### src/rtl/dragonfang_pkg.sv
// Shared vector-unit types: division control word, sequencer states and SEW helpers.
package dragonfang_pkg;

  localparam int DEFAULT_VLEN    = 512;
  localparam int DATAPATH_WIDTH  = 64;
  localparam int VRF_CHUNK_COUNT = DEFAULT_VLEN / DATAPATH_WIDTH;

  typedef enum logic [1:0] {
    SEW_8,
    SEW_16,
    SEW_32,
    SEW_64
  } sew_t;

  typedef enum logic [1:0] {
    DIV_OP_DIVU,
    DIV_OP_DIV,
    DIV_OP_REMU,
    DIV_OP_REM
  } division_op_t;

  typedef struct packed {
    division_op_t op;
    sew_t         sew;
  } execution_vector_t;

  typedef enum logic [2:0] {
    DIV_SEQ_IDLE,
    DIV_SEQ_READ,
    DIV_SEQ_EXECUTE,
    DIV_SEQ_WRITE,
    DIV_SEQ_DONE
  } division_sequencer_state_t;

  function automatic logic [3:0] get_sew_bytes(input execution_vector_t execution_vector);
    case (execution_vector.sew)
      SEW_8:   return 4'd1;
      SEW_16:  return 4'd2;
      SEW_32:  return 4'd4;
      default: return 4'd8;
    endcase
  endfunction

endpackage

### src/rtl/vector_tail_mask_generator.sv
// Per-byte write enable for one 64-bit chunk: a byte is live iff its absolute
// byte offset within the register lies below total_bytes.
module vector_tail_mask_generator #(
  parameter int TOTAL_BYTES_WIDTH = 7,
  parameter int CHUNK_INDEX_WIDTH = 3
) (
  input  logic [TOTAL_BYTES_WIDTH-1:0] total_bytes,
  input  logic [CHUNK_INDEX_WIDTH-1:0] chunk,
  output logic [7:0]                   byte_mask
);

  localparam int COMPARE_WIDTH = (CHUNK_INDEX_WIDTH + 4 > TOTAL_BYTES_WIDTH) ?
                                 CHUNK_INDEX_WIDTH + 4 : TOTAL_BYTES_WIDTH;

  logic [COMPARE_WIDTH-1:0] chunk_base;

  always_comb begin
    byte_mask  = '0;
    chunk_base = COMPARE_WIDTH'({chunk, 3'b000});
    for (int b = 0; b < 8; b++) begin
      byte_mask[b] = (chunk_base + COMPARE_WIDTH'(b)) < COMPARE_WIDTH'(total_bytes);
    end
  end

endmodule

### src/rtl/vector_division_sequencer.sv
// Issue/writeback sequencer around the combinational vector_division_unit:
// walks vs2/vs1 in 64-bit chunks (read, execute, write) and pulses done at the end.
module vector_division_sequencer
  import dragonfang_pkg::*;
#(
  parameter int VLEN                   = DEFAULT_VLEN,
  parameter int CHUNK_WIDTH            = DATAPATH_WIDTH,
  parameter int REGISTER_ADDRESS_WIDTH = 5,
  localparam int VL_WIDTH              = $clog2(VLEN / 8) + 1,
  localparam int CHUNK_INDEX_WIDTH     = $clog2(VLEN / CHUNK_WIDTH)
) (
  input  logic                              clock,
  input  logic                              reset,
  input  logic                              issue_valid,
  output logic                              issue_ready,
  input  execution_vector_t                 issue_execution_vector,
  input  logic [REGISTER_ADDRESS_WIDTH-1:0] issue_vs2_address,
  input  logic [REGISTER_ADDRESS_WIDTH-1:0] issue_vs1_address,
  input  logic [REGISTER_ADDRESS_WIDTH-1:0] issue_vd_address,
  input  logic [VL_WIDTH-1:0]               issue_vl,
  output logic [REGISTER_ADDRESS_WIDTH-1:0] vrf_vs2_address,
  output logic [REGISTER_ADDRESS_WIDTH-1:0] vrf_vs1_address,
  output logic [CHUNK_INDEX_WIDTH-1:0]      vrf_read_chunk,
  input  logic [CHUNK_WIDTH-1:0]            vrf_vs2_data,
  input  logic [CHUNK_WIDTH-1:0]            vrf_vs1_data,
  output execution_vector_t                 div_execution_vector,
  output logic [CHUNK_WIDTH-1:0]            div_vs2,
  output logic [CHUNK_WIDTH-1:0]            div_vs1,
  input  logic [CHUNK_WIDTH-1:0]            div_vd,
  output logic                              vrf_write_enable,
  output logic [REGISTER_ADDRESS_WIDTH-1:0] vrf_write_address,
  output logic [CHUNK_INDEX_WIDTH-1:0]      vrf_write_chunk,
  output logic [CHUNK_WIDTH-1:0]            vrf_write_data,
  output logic [7:0]                        vrf_write_byte_mask,
  output logic                              done
);

  localparam int TOTAL_BYTES_WIDTH = VL_WIDTH;
  localparam int CHUNK_COUNT_WIDTH = CHUNK_INDEX_WIDTH + 1;

  division_sequencer_state_t state, next_state;

  execution_vector_t                 execution_vector_q;
  logic [REGISTER_ADDRESS_WIDTH-1:0] vs2_address_q, vs1_address_q, vd_address_q;
  logic [TOTAL_BYTES_WIDTH-1:0]      total_bytes_q;
  logic [CHUNK_COUNT_WIDTH-1:0]      chunk_count_q;
  logic [CHUNK_INDEX_WIDTH-1:0]      chunk_q;
  logic [CHUNK_WIDTH-1:0]            result_q;

  logic [TOTAL_BYTES_WIDTH-1:0]      sew_bytes;
  logic [VL_WIDTH-1:0]               max_elements;
  logic [VL_WIDTH-1:0]               effective_vl;
  logic [TOTAL_BYTES_WIDTH-1:0]      issue_total_bytes;
  logic [TOTAL_BYTES_WIDTH:0]        rounded_bytes;
  logic [CHUNK_COUNT_WIDTH-1:0]      issue_chunk_count;
  logic                              last_chunk;
  logic [7:0]                        tail_mask;

  // Clamp vl to one register's worth of elements, then size the walk in chunks.
  always_comb begin
    sew_bytes = TOTAL_BYTES_WIDTH'(get_sew_bytes(issue_execution_vector));
    case (issue_execution_vector.sew)
      SEW_8:   max_elements = VL_WIDTH'(VLEN / 8);
      SEW_16:  max_elements = VL_WIDTH'(VLEN / 16);
      SEW_32:  max_elements = VL_WIDTH'(VLEN / 32);
      default: max_elements = VL_WIDTH'(VLEN / 64);
    endcase
    effective_vl      = (issue_vl < max_elements) ? issue_vl : max_elements;
    issue_total_bytes = effective_vl * sew_bytes;
    rounded_bytes     = {1'b0, issue_total_bytes} + (TOTAL_BYTES_WIDTH + 1)'(7);
    issue_chunk_count = CHUNK_COUNT_WIDTH'(rounded_bytes >> 3);
  end

  assign last_chunk = (CHUNK_COUNT_WIDTH'(chunk_q) + CHUNK_COUNT_WIDTH'(1)) == chunk_count_q;

  vector_tail_mask_generator #(
    .TOTAL_BYTES_WIDTH(TOTAL_BYTES_WIDTH),
    .CHUNK_INDEX_WIDTH(CHUNK_INDEX_WIDTH)
  ) u_tail_mask (
    .total_bytes(total_bytes_q),
    .chunk      (chunk_q),
    .byte_mask  (tail_mask)
  );

  always_ff @(posedge clock) begin
    if (reset) state <= DIV_SEQ_IDLE;
    else       state <= next_state;
  end

  always_ff @(posedge clock) begin
    if (reset) begin
      execution_vector_q <= '0;
      vs2_address_q      <= '0;
      vs1_address_q      <= '0;
      vd_address_q       <= '0;
      total_bytes_q      <= '0;
      chunk_count_q      <= '0;
      chunk_q            <= '0;
      result_q           <= '0;
    end else begin
      case (state)
        DIV_SEQ_IDLE: begin
          if (issue_valid) begin
            execution_vector_q <= issue_execution_vector;
            vs2_address_q      <= issue_vs2_address;
            vs1_address_q      <= issue_vs1_address;
            vd_address_q       <= issue_vd_address;
            total_bytes_q      <= issue_total_bytes;
            chunk_count_q      <= issue_chunk_count;
            chunk_q            <= '0;
          end
        end
        DIV_SEQ_EXECUTE: result_q <= div_vd;
        DIV_SEQ_WRITE: begin
          if (!last_chunk) chunk_q <= chunk_q + CHUNK_INDEX_WIDTH'(1);
        end
        default: ;
      endcase
    end
  end

  // Outputs are forced quiet while reset is held so an abort never leaks a write.
  always_comb begin
    next_state           = state;
    issue_ready          = 1'b0;
    vrf_vs2_address      = '0;
    vrf_vs1_address      = '0;
    vrf_read_chunk       = '0;
    div_execution_vector = '0;
    div_vs2              = '0;
    div_vs1              = '0;
    vrf_write_enable     = 1'b0;
    vrf_write_address    = '0;
    vrf_write_chunk      = '0;
    vrf_write_data       = '0;
    vrf_write_byte_mask  = '0;
    done                 = 1'b0;
    if (!reset) begin
      case (state)
        DIV_SEQ_IDLE: begin
          issue_ready = 1'b1;
          if (issue_valid) begin
            next_state = (issue_chunk_count == '0) ? DIV_SEQ_DONE : DIV_SEQ_READ;
          end
        end
        DIV_SEQ_READ: begin
          vrf_vs2_address = vs2_address_q;
          vrf_vs1_address = vs1_address_q;
          vrf_read_chunk  = chunk_q;
          next_state      = DIV_SEQ_EXECUTE;
        end
        DIV_SEQ_EXECUTE: begin
          div_execution_vector = execution_vector_q;
          div_vs2              = vrf_vs2_data;
          div_vs1              = vrf_vs1_data;
          next_state           = DIV_SEQ_WRITE;
        end
        DIV_SEQ_WRITE: begin
          vrf_write_enable    = 1'b1;
          vrf_write_address   = vd_address_q;
          vrf_write_chunk     = chunk_q;
          vrf_write_data      = result_q;
          vrf_write_byte_mask = tail_mask;
          next_state          = last_chunk ? DIV_SEQ_DONE : DIV_SEQ_READ;
        end
        DIV_SEQ_DONE: begin
          done       = 1'b1;
          next_state = DIV_SEQ_IDLE;
        end
        default: next_state = DIV_SEQ_IDLE;
      endcase
    end
  end

endmodule

### config.mk
export PLATFORM = ihp-sg13g2
export DESIGN_NAME = vector_division_sequencer
export DESIGN_NICKNAME = d
export VERILOG_FILES = /design/src/rtl/dragonfang_pkg.sv /design/src/rtl/vector_tail_mask_generator.sv /design/src/rtl/vector_division_sequencer.sv
export SDC_FILE = /design/constraint.sdc
export NUM_CORES = 1
export LEC_CHECK = 0
export BUFFER_PORTS_ARGS = -buffer_cell sg13g2_buf_2
export CORE_UTILIZATION = 40
export DETAILED_ROUTE_END_ITERATION = 7
export PLACE_DENSITY = 0.87
export SLEW_MARGIN = 15
export SYNTH_ARGS = -nofsm -noshare
export SYNTH_HDL_FRONTEND = slang
export SYNTH_SLANG_ARGS = --single-unit
### constraint.sdc
create_clock -name clock -period 3.3 [get_ports clock]
set_input_delay 0.165 -clock clock [delete_from_list [all_inputs] [get_ports clock]]
set_output_delay 0.165 -clock clock [all_outputs]
set_load 0.005 [all_outputs]
==> results of run 1 <==
## layer usage
| metal | share of wire (%) | vias up |
|---|---|---|
| Metal5 | 0 | - |
| Metal4 | 2.0 | 0 |
| Metal3 | 48 | 115 |
| Metal2 | 50 | 3006 |
| Metal1 | - | 3620 |
## cell type report
type	count	area share (%)
Clock buffer	17	4.561
Clock inverter	12	0.3975
Inverter	12	0.4086
Multi-Input combinational cell	602	32.17
Sequential cell	100	29.81
Tie cell	100	4.417
Timing Repair Buffer	527	28.24
## how the worst max path moves through the flow
stage	end	start	slack (ps)	depth (start not counted)
finish	div_vs1[26]	state[1]$_SDFFE_PP0P_	1010	10
global route	div_vs1[26]	state[1]$_SDFFE_PP0P_	750	10
global placement	div_vs1[5]	state[1]$_SDFFE_PP0P_	1420	10
CTS	div_vs1[26]	state[1]$_SDFFE_PP0P_	950	10
detailed placement	div_vs1[26]	state[1]$_SDFFE_PP0P_	1280	10
floorplan	chunk_q[2]$_SDFFE_PP0P_	chunk_q[1]$_SDFFE_PP0P_	2130	7
## logic make-up after synthesis
family	Yosys count
compound gates	125
xor+xnor	8
buf+inv	78
flops	100
mux	5
other cells	1
simple gates	464
## cells in the final DEF, fill, tap and decap left out, types with 2 or more instances in the layout
master	n
buf_1	78
nor4_2	2
nand3_1	8
nand2b_1	8
a22oi_1	2
nand4_1	3
dfrbpq_1	100
buf_16	16
or2_1	2
nor4_1	4
o21ai_1	13
xnor2_1	2
nor3_1	6
inv_1	23
nor2b_1	7
tiehi	100
and2_1	223
mux2_1	4
buf_2	449
nor2_1	10
a21o_1	2
a21oi_1	107
nand2_1	186
xor2_1	6
## stage by stage
step           hold WS [ps]  std cells  util, %  area [um2]
2_1_floorplan         270.8        880        -       11790
3_3_place_gp          284.4       1341    57.85       15620
3_5_place_dp          289.4       1341    57.85       15620
4_1_cts               19.48       1370    60.87       16430
5_1_grt               22.32       1370    60.87       16430
6_report              40.39       1370    60.87       16430
## flip-flops by register name, summed over array words and instances, names as in the netlist
register,flops
chunk_count_q,4
chunk_q,3
execution_vector_q,4
result_q,64
state,3
total_bytes_q,7
vd_address_q,5
vs1_address_q,5
vs2_address_q,5
## report_power, final
part	switching [uW]	internal, uW	total (uW)
clock	368	736	1100
sequential	39.8	1790	1830
combinational	277	232	509
## worst reg2reg max path: cells and delay by family, from the launching register on
kind,cells,stage delay [ps]
simple gates,2,550
flops,1,270
compound gates,1,80
buf+inv,4,760
==> impl_metrics.toml, run 1 <==
[status]
status = "finished with violations"
violations = "max-fanout violations"

[synthesis]
yosysTopAreaCellShare_pct = 44.26
synth_cell_type_count = 34
netlist_area_mm2 = 0.01107
seq_area_frac_synth_pct = 44.26
yosysWarnings = 1
yosys.area.top_type = "dfrbpq_1"
synth_common_cells = "223 x and2_1, 186 x nand2_1, 107 x a21oi_1"
netlist_instances = 781
syn_avg_cell_area_um2 = 14.17
yosys.area_share.simple_pct = 35.31
synth_comb_area_leader = "simple AND/OR/NAND/NOR gates"
synth_mux_area_share_pct = 1.000
yosysMostFrequentCell = "and2_1"
ys_ff_latch = 100
ys.flop_type = "dfrbpq_1"
synth_area_leaders = "dfrbpq_1 44%, and2_1 18%, nand2_1 12%"
synth_compound_area_share_pct = 10.39
synth-xor-area-share_pct = 1.049

[cts]
cts_max_level = 4
root_buffer = "buf_8"
postCtsHoldBufs = 0
cts_tree = "built"
clkTransAtPathRegs_ps = 30
clk_path_buf_depth = 2
cts_inserted_buffers = 17
cts_setup_buffers = 0
clk_latency_ps = 290
cts_sinks = 100
cts_resized = 0

[final_layout]
n_antenna_cell = 0
nFillCells = 1522
drive_gt1_share_pct = 34.45
register_area_mm2 = 0.004899
multi_input_area_mm2 = 0.005285
areaGrowthSynthToFinish_pct = 48.46
nNetsFinal = 1581

[timing]
worst_pin_slew_ps = 648.1
setup_viol_count_final = 0
min_period_ps = 2291
slew_violations = 0
fin_setup_tns_ps = 0
skew_ps = 3.966
drv_fanout = 1
clock.fmax_ghz = 0.4364
timing.final.crit_share_pct = 69.44
fin_ws_ps = 1009
timing.slew.headroom_pct = 74.15
final_hold_viol_count = 0
rsz0062_at_grt = "no"

[drt]
vias_per_cell = 4.920
wl_metal3_um = 16150
dr_total_vias = 6741
wl_metal4_um = 664
drc_errors = 0
postRouteAntennaNets = 0
first_pass_iters = 4
wirelength_metal2_um = 17110
wl_um = 33920
drtIter0Drc = 275
routedWlPerCell_um = 24.76

[power]
vdd_drop_max_uv = 4401
p_leak_uw = 0.7599
power.total_uw = 3438
p_per_area_mw_per_mm2 = 209.3

[min_path]
min_from = "issue_vs2_address[2]"
hold_class = "input port to flip-flop"
min_path_cells = 3
holdPathEnd = "vs2_address_q[2]$_SDFFE_PP0P_"

[floorplan]
die_h_um = 201.3
num_rows = 43
die_area_mm2 = 0.04054
die_x_um = 201.3
n_tap_cell = 0
initial_core_util_pct = 41.00
ioPinCount = 449
core_mm2 = 0.02699

[critical_path]
arrival_ps = 2130
reg2reg_depth = 7
critPathMaxStageDelay_ps = 290
cp_max_fo = 8
worstSetupPathType = "flip-flop to output pin"
start_kind = "flip-flop"
crit_family = "buffers and inverters"
cp_num_buf_inv = 6
end_kind = "output pin"
reg2reg_to = "result_q[24]$_SDFFE_PP0P_"
path_common_cell = "buf_1"
r2r-start = "state[1]$_SDFFE_PP0P_"
reg2reg_slack_ps = 1520
cp_slowest_cell = "nor2_1"
path_cells = "inv_2, nor2_1, nand2_1, nor2_1, buf_1, buf_1, buf_1, buf_1, and2_1, buf_2"
critPathRequiredTime_ps = 3130

[global_route]
grt_max_degree = 17
gr-usage-metal4_pct = 0.01103
busiest_layer = "Metal2"
grt_pass1_vias = 6795
grt_remaining_overflow = 0
grt_usage_pct = 10.35
metal2_usage_pct = 25.06
antenna_found_initial = 0
grt_pass1_wl_um = 47750
metal3_usage_pct = 17.09

[placement]
io_buffers = 448
post-place-ws_ps = 1280
dp_hpwl_um = 29490
gp_congestion = 0.5963

[flow_run]
drv_cap = 0
(Power assumes the default switching activity.)
==> run 2: changes to the inputs <==
ABC_AREA = 1   (was not set)
PLACE_DENSITY = 0.91   (was 0.87)
clock period = 1.88 ns   (was 3.3 ns; I/O delays follow)
==> run 2 against run 1 <==
The run still ends with max-fanout violations unresolved. Non-clock buffer count is 49 higher. First-iteration DRC count up 64%. Die area fell by 3.7%. Final area increased by 3.4%. Wire length grew 21%. Cell count up 4.8%. Synthesized area shrank 4.4%. Total power grew 93%. Count of clock-buffer cells in the layout unchanged. Sequential share of layout area fell by 0.97 points. Clock skew up 6.6 ps. Register-to-register slack worse by 1200 ps.
==> impl_metrics.toml, run 2 <==
[critical_path]
cp_max_fo = 8
critPathRequiredTime_ps = 1790
start_kind = "flip-flop"
end_kind = "output pin"
reg2reg_slack_ps = 350
reg2reg_depth = 8
worstSetupPathType = "flip-flop to output pin"
r2r-start = "state[0]$_SDFFE_PP0P_"
reg2reg_to = "vs1_address_q[0]$_SDFFE_PP0P_"
arrival_ps = 1600

[cts]
clk_path_buf_depth = 2
cts_tree = "built"
root_buffer = "buf_8"
cts_inserted_buffers = 17
clk_latency_ps = 300
cts_sinks = 100
cts_max_level = 4
clkTransAtPathRegs_ps = 30

[power]
p_leak_uw = 0.6870
p_per_area_mw_per_mm2 = 390.0
switching_share_pct = 21.73
vdd_drop_max_uv = 4685
internal_power_uw = 5184
comb_power_share_pct = 18.9
pwr-share-seq_pct = 51.8
clkPwrFrac_pct = 29.3
switchingPower_uw = 1439

[synthesis]
ys.flop_type = "dfrbpq_1"
synth_common_cells = "132 x nor2b_1, 110 x inv_1, 106 x a21oi_1"
yosysTopAreaCellShare_pct = 46.30
syn_avg_cell_area_um2 = 13.38
yosysMostFrequentCell = "nor2b_1"
synth_cell_type_count = 25
netlist_area_mm2 = 0.01058
seq_area_frac_synth_pct = 46.30
ys_ff_latch = 100
netlist_instances = 791
yosysWarnings = 1
synth_area_leaders = "dfrbpq_1 46%, nor2b_1 11%, a21oi_1 9.1%"
yosys.area.top_type = "dfrbpq_1"

[timing]
skew_ps = 10.56
fin_setup_tns_ps = 0
final_hold_viol_count = 0
clock.fmax_ghz = 0.5905
drv_fanout = 1
min_period_ps = 1693
setup_viol_count_final = 0
worst_pin_slew_ps = 344.2
timing.slew.headroom_pct = 86.27
timing.final.crit_share_pct = 90.08
slew_violations = 0
rsz0062_at_grt = "no"

[final_layout]
nFillCells = 1255
largest_reg_flops = 64
nNetsFinal = 1647
regMostFlops = "result_q"
drive_gt1_share_pct = 33.64
final_common_cell = "buf_2"
n_antenna_cell = 0
areaGrowthSynthToFinish_pct = 60.52
fin_util_pct = 65.93
top_regs = "result_q x64, total_bytes_q x7"
finalNonFillerCells = 1436
layout_common_cells = "451 x buf_2, 132 x nor2b_1, 122 x inv_1, 106 x a21oi_1"

[floorplan]
num_rows = 42
core_mm2 = 0.02576
die_h_um = 197.6
initial_core_util_pct = 41.07
n_tap_cell = 0
ioPinCount = 449
die_area_mm2 = 0.03906
die_x_um = 197.6

[placement]
gp_congestion = 0.7086
dp_hpwl_um = 33100
io_buffers = 448
dp.cells = 1364

[drt]
wl_metal3_um = 17420
drc_errors = 0
wirelength_metal2_um = 21210
wl_um = 41200
first_pass_iters = 5
maxUsedRoutingLayer = "Metal5"
routedWlPerCell_um = 28.69
wl_metal4_um = 2413
vias_per_cell = 5.352
dr_total_vias = 7685
drtIter0Drc = 451
postRouteAntennaNets = 0

[min_path]
min_path_cells = 3
holdPathEnd = "vs2_address_q[0]$_SDFFE_PP0P_"
min_from = "issue_vs2_address[0]"
hold_class = "input port to flip-flop"

[global_route]
grt_remaining_overflow = 0
antenna_found_initial = 0
grt_pass1_wl_um = 56300
grt_pass1_vias = 7256
grt_max_degree = 17
grt_usage_pct = 13.03

[flow_run]
drv_cap = 0

[status]
violations = "max-fanout violations"
status = "finished with violations"
-- run 2: cell count changes after synthesis, sizes merged, moves of 4 or more --
cell	previous run	this run
nor4	6	1
nand3	8	19
mux2	4	0
nor2b	8	135
nand2	187	24
o21ai	13	97
nor2	10	105
buf	66	59
nor3	6	16
inv	12	113
nand2b	8	2
and2	223	0
-- run 2: timing repair --
action / in CTS / in global routing
resized for setup: 0 / 3
endpoints found under the setup margin: 0 / 23
endpoints found under the hold margin: 32 / 7
hold buffers: 32 / 7
setup buffers: 0 / 4
-- run 2: kinds of logic (layout without fill, tap and decap cells) --
kind of cell    Yosys count  count (layout)  synth area share, %
compound gates          207             207                17.82
simple gates            305             305                24.39
buf+inv                 172             718                10.60
flops                   100             100                46.30
xor+xnor                  6               6               0.8232
other cells               1             100              0.06860
-- run 2: worst max-delay path, stage by stage (launching register included) --
cell,delay (ps)
dfrbpq_1,210
inv_1,50
nor3_1,150
nand2_1,280
buf_1,200
buf_1,180
nor2b_1,120
buf_2,120
-- run 2: how the worst max path moves through the flow --
stage / start / cells past startpoint / endpoint / slack (ps)
after CTS: state[2]$_SDFFE_PP0P_ / 9 / vrf_write_data[24] / 60
after global routing: chunk_q[2]$_SDFFE_PP0P_ / 11 / vrf_write_byte_mask[4] / 20
final: state[1]$_SDFFE_PP0P_ / 7 / div_vs1[28] / 190
after floorplan: issue_execution_vector[0] / 15 / state[2]$_SDFFE_PP0P_ / 710
after global placement: state[2]$_SDFFE_PP0P_ / 9 / vrf_write_data[23] / 450
after detailed placement: issue_execution_vector[0] / 14 / state[2]$_SDFFE_PP0P_ / 380
-- run 2: metal layers --
metal / global-route usage (%) / vias up
Metal5: 0.1436 / -
Metal4: 0.3969 / 8
Metal3: 20.21 / 344
Metal2: 32.73 / 3563
Metal1: - / 3770
-- run 2: cell type report --
cell class	instances	area (um2)	area share [%]
clock buffers	17	749.3	4.412
clock inverters	12	65.32	0.3846
inverters	113	635.0	3.739
multi-input cells	518	4556	26.83
flip-flops and latches	100	4899	28.85
tie cells	100	725.8	4.274
repair buffers	576	5352	31.52
-- run 2: power by group through the flow --
stage | Sequential, uW | Clock [uW] | Combinational [uW]
finish | 3430 | 1940 | 1250
global placement | 3440 | 0 | 1100
detailed placement | 3450 | 0 | 1150
global route | 3440 | 2040 | 1370
floorplan | 3430 | 0 | 660
CTS | 3430 | 1960 | 1210
-- run 2: per-stage QoR --
| stage | hold slack [ps] | cell area, um2 | setup slack [ps] | total power (uW) |
|---|---|---|---|---|
| 2_1_floorplan | 216.8 | 11300 | 713.9 | 4088 |
| 3_3_place_gp | 279.1 | 15490 | 447.8 | 4544 |
| 3_5_place_dp | 281.9 | 15490 | 381.2 | 4601 |
| 4_1_cts | 0.4174 | 16830 | 55.88 | 6592 |
| 5_1_grt | 4.821 | 16980 | 17.25 | 6855 |
| 6_report | 11.80 | 16980 | 186.5 | 6624 |
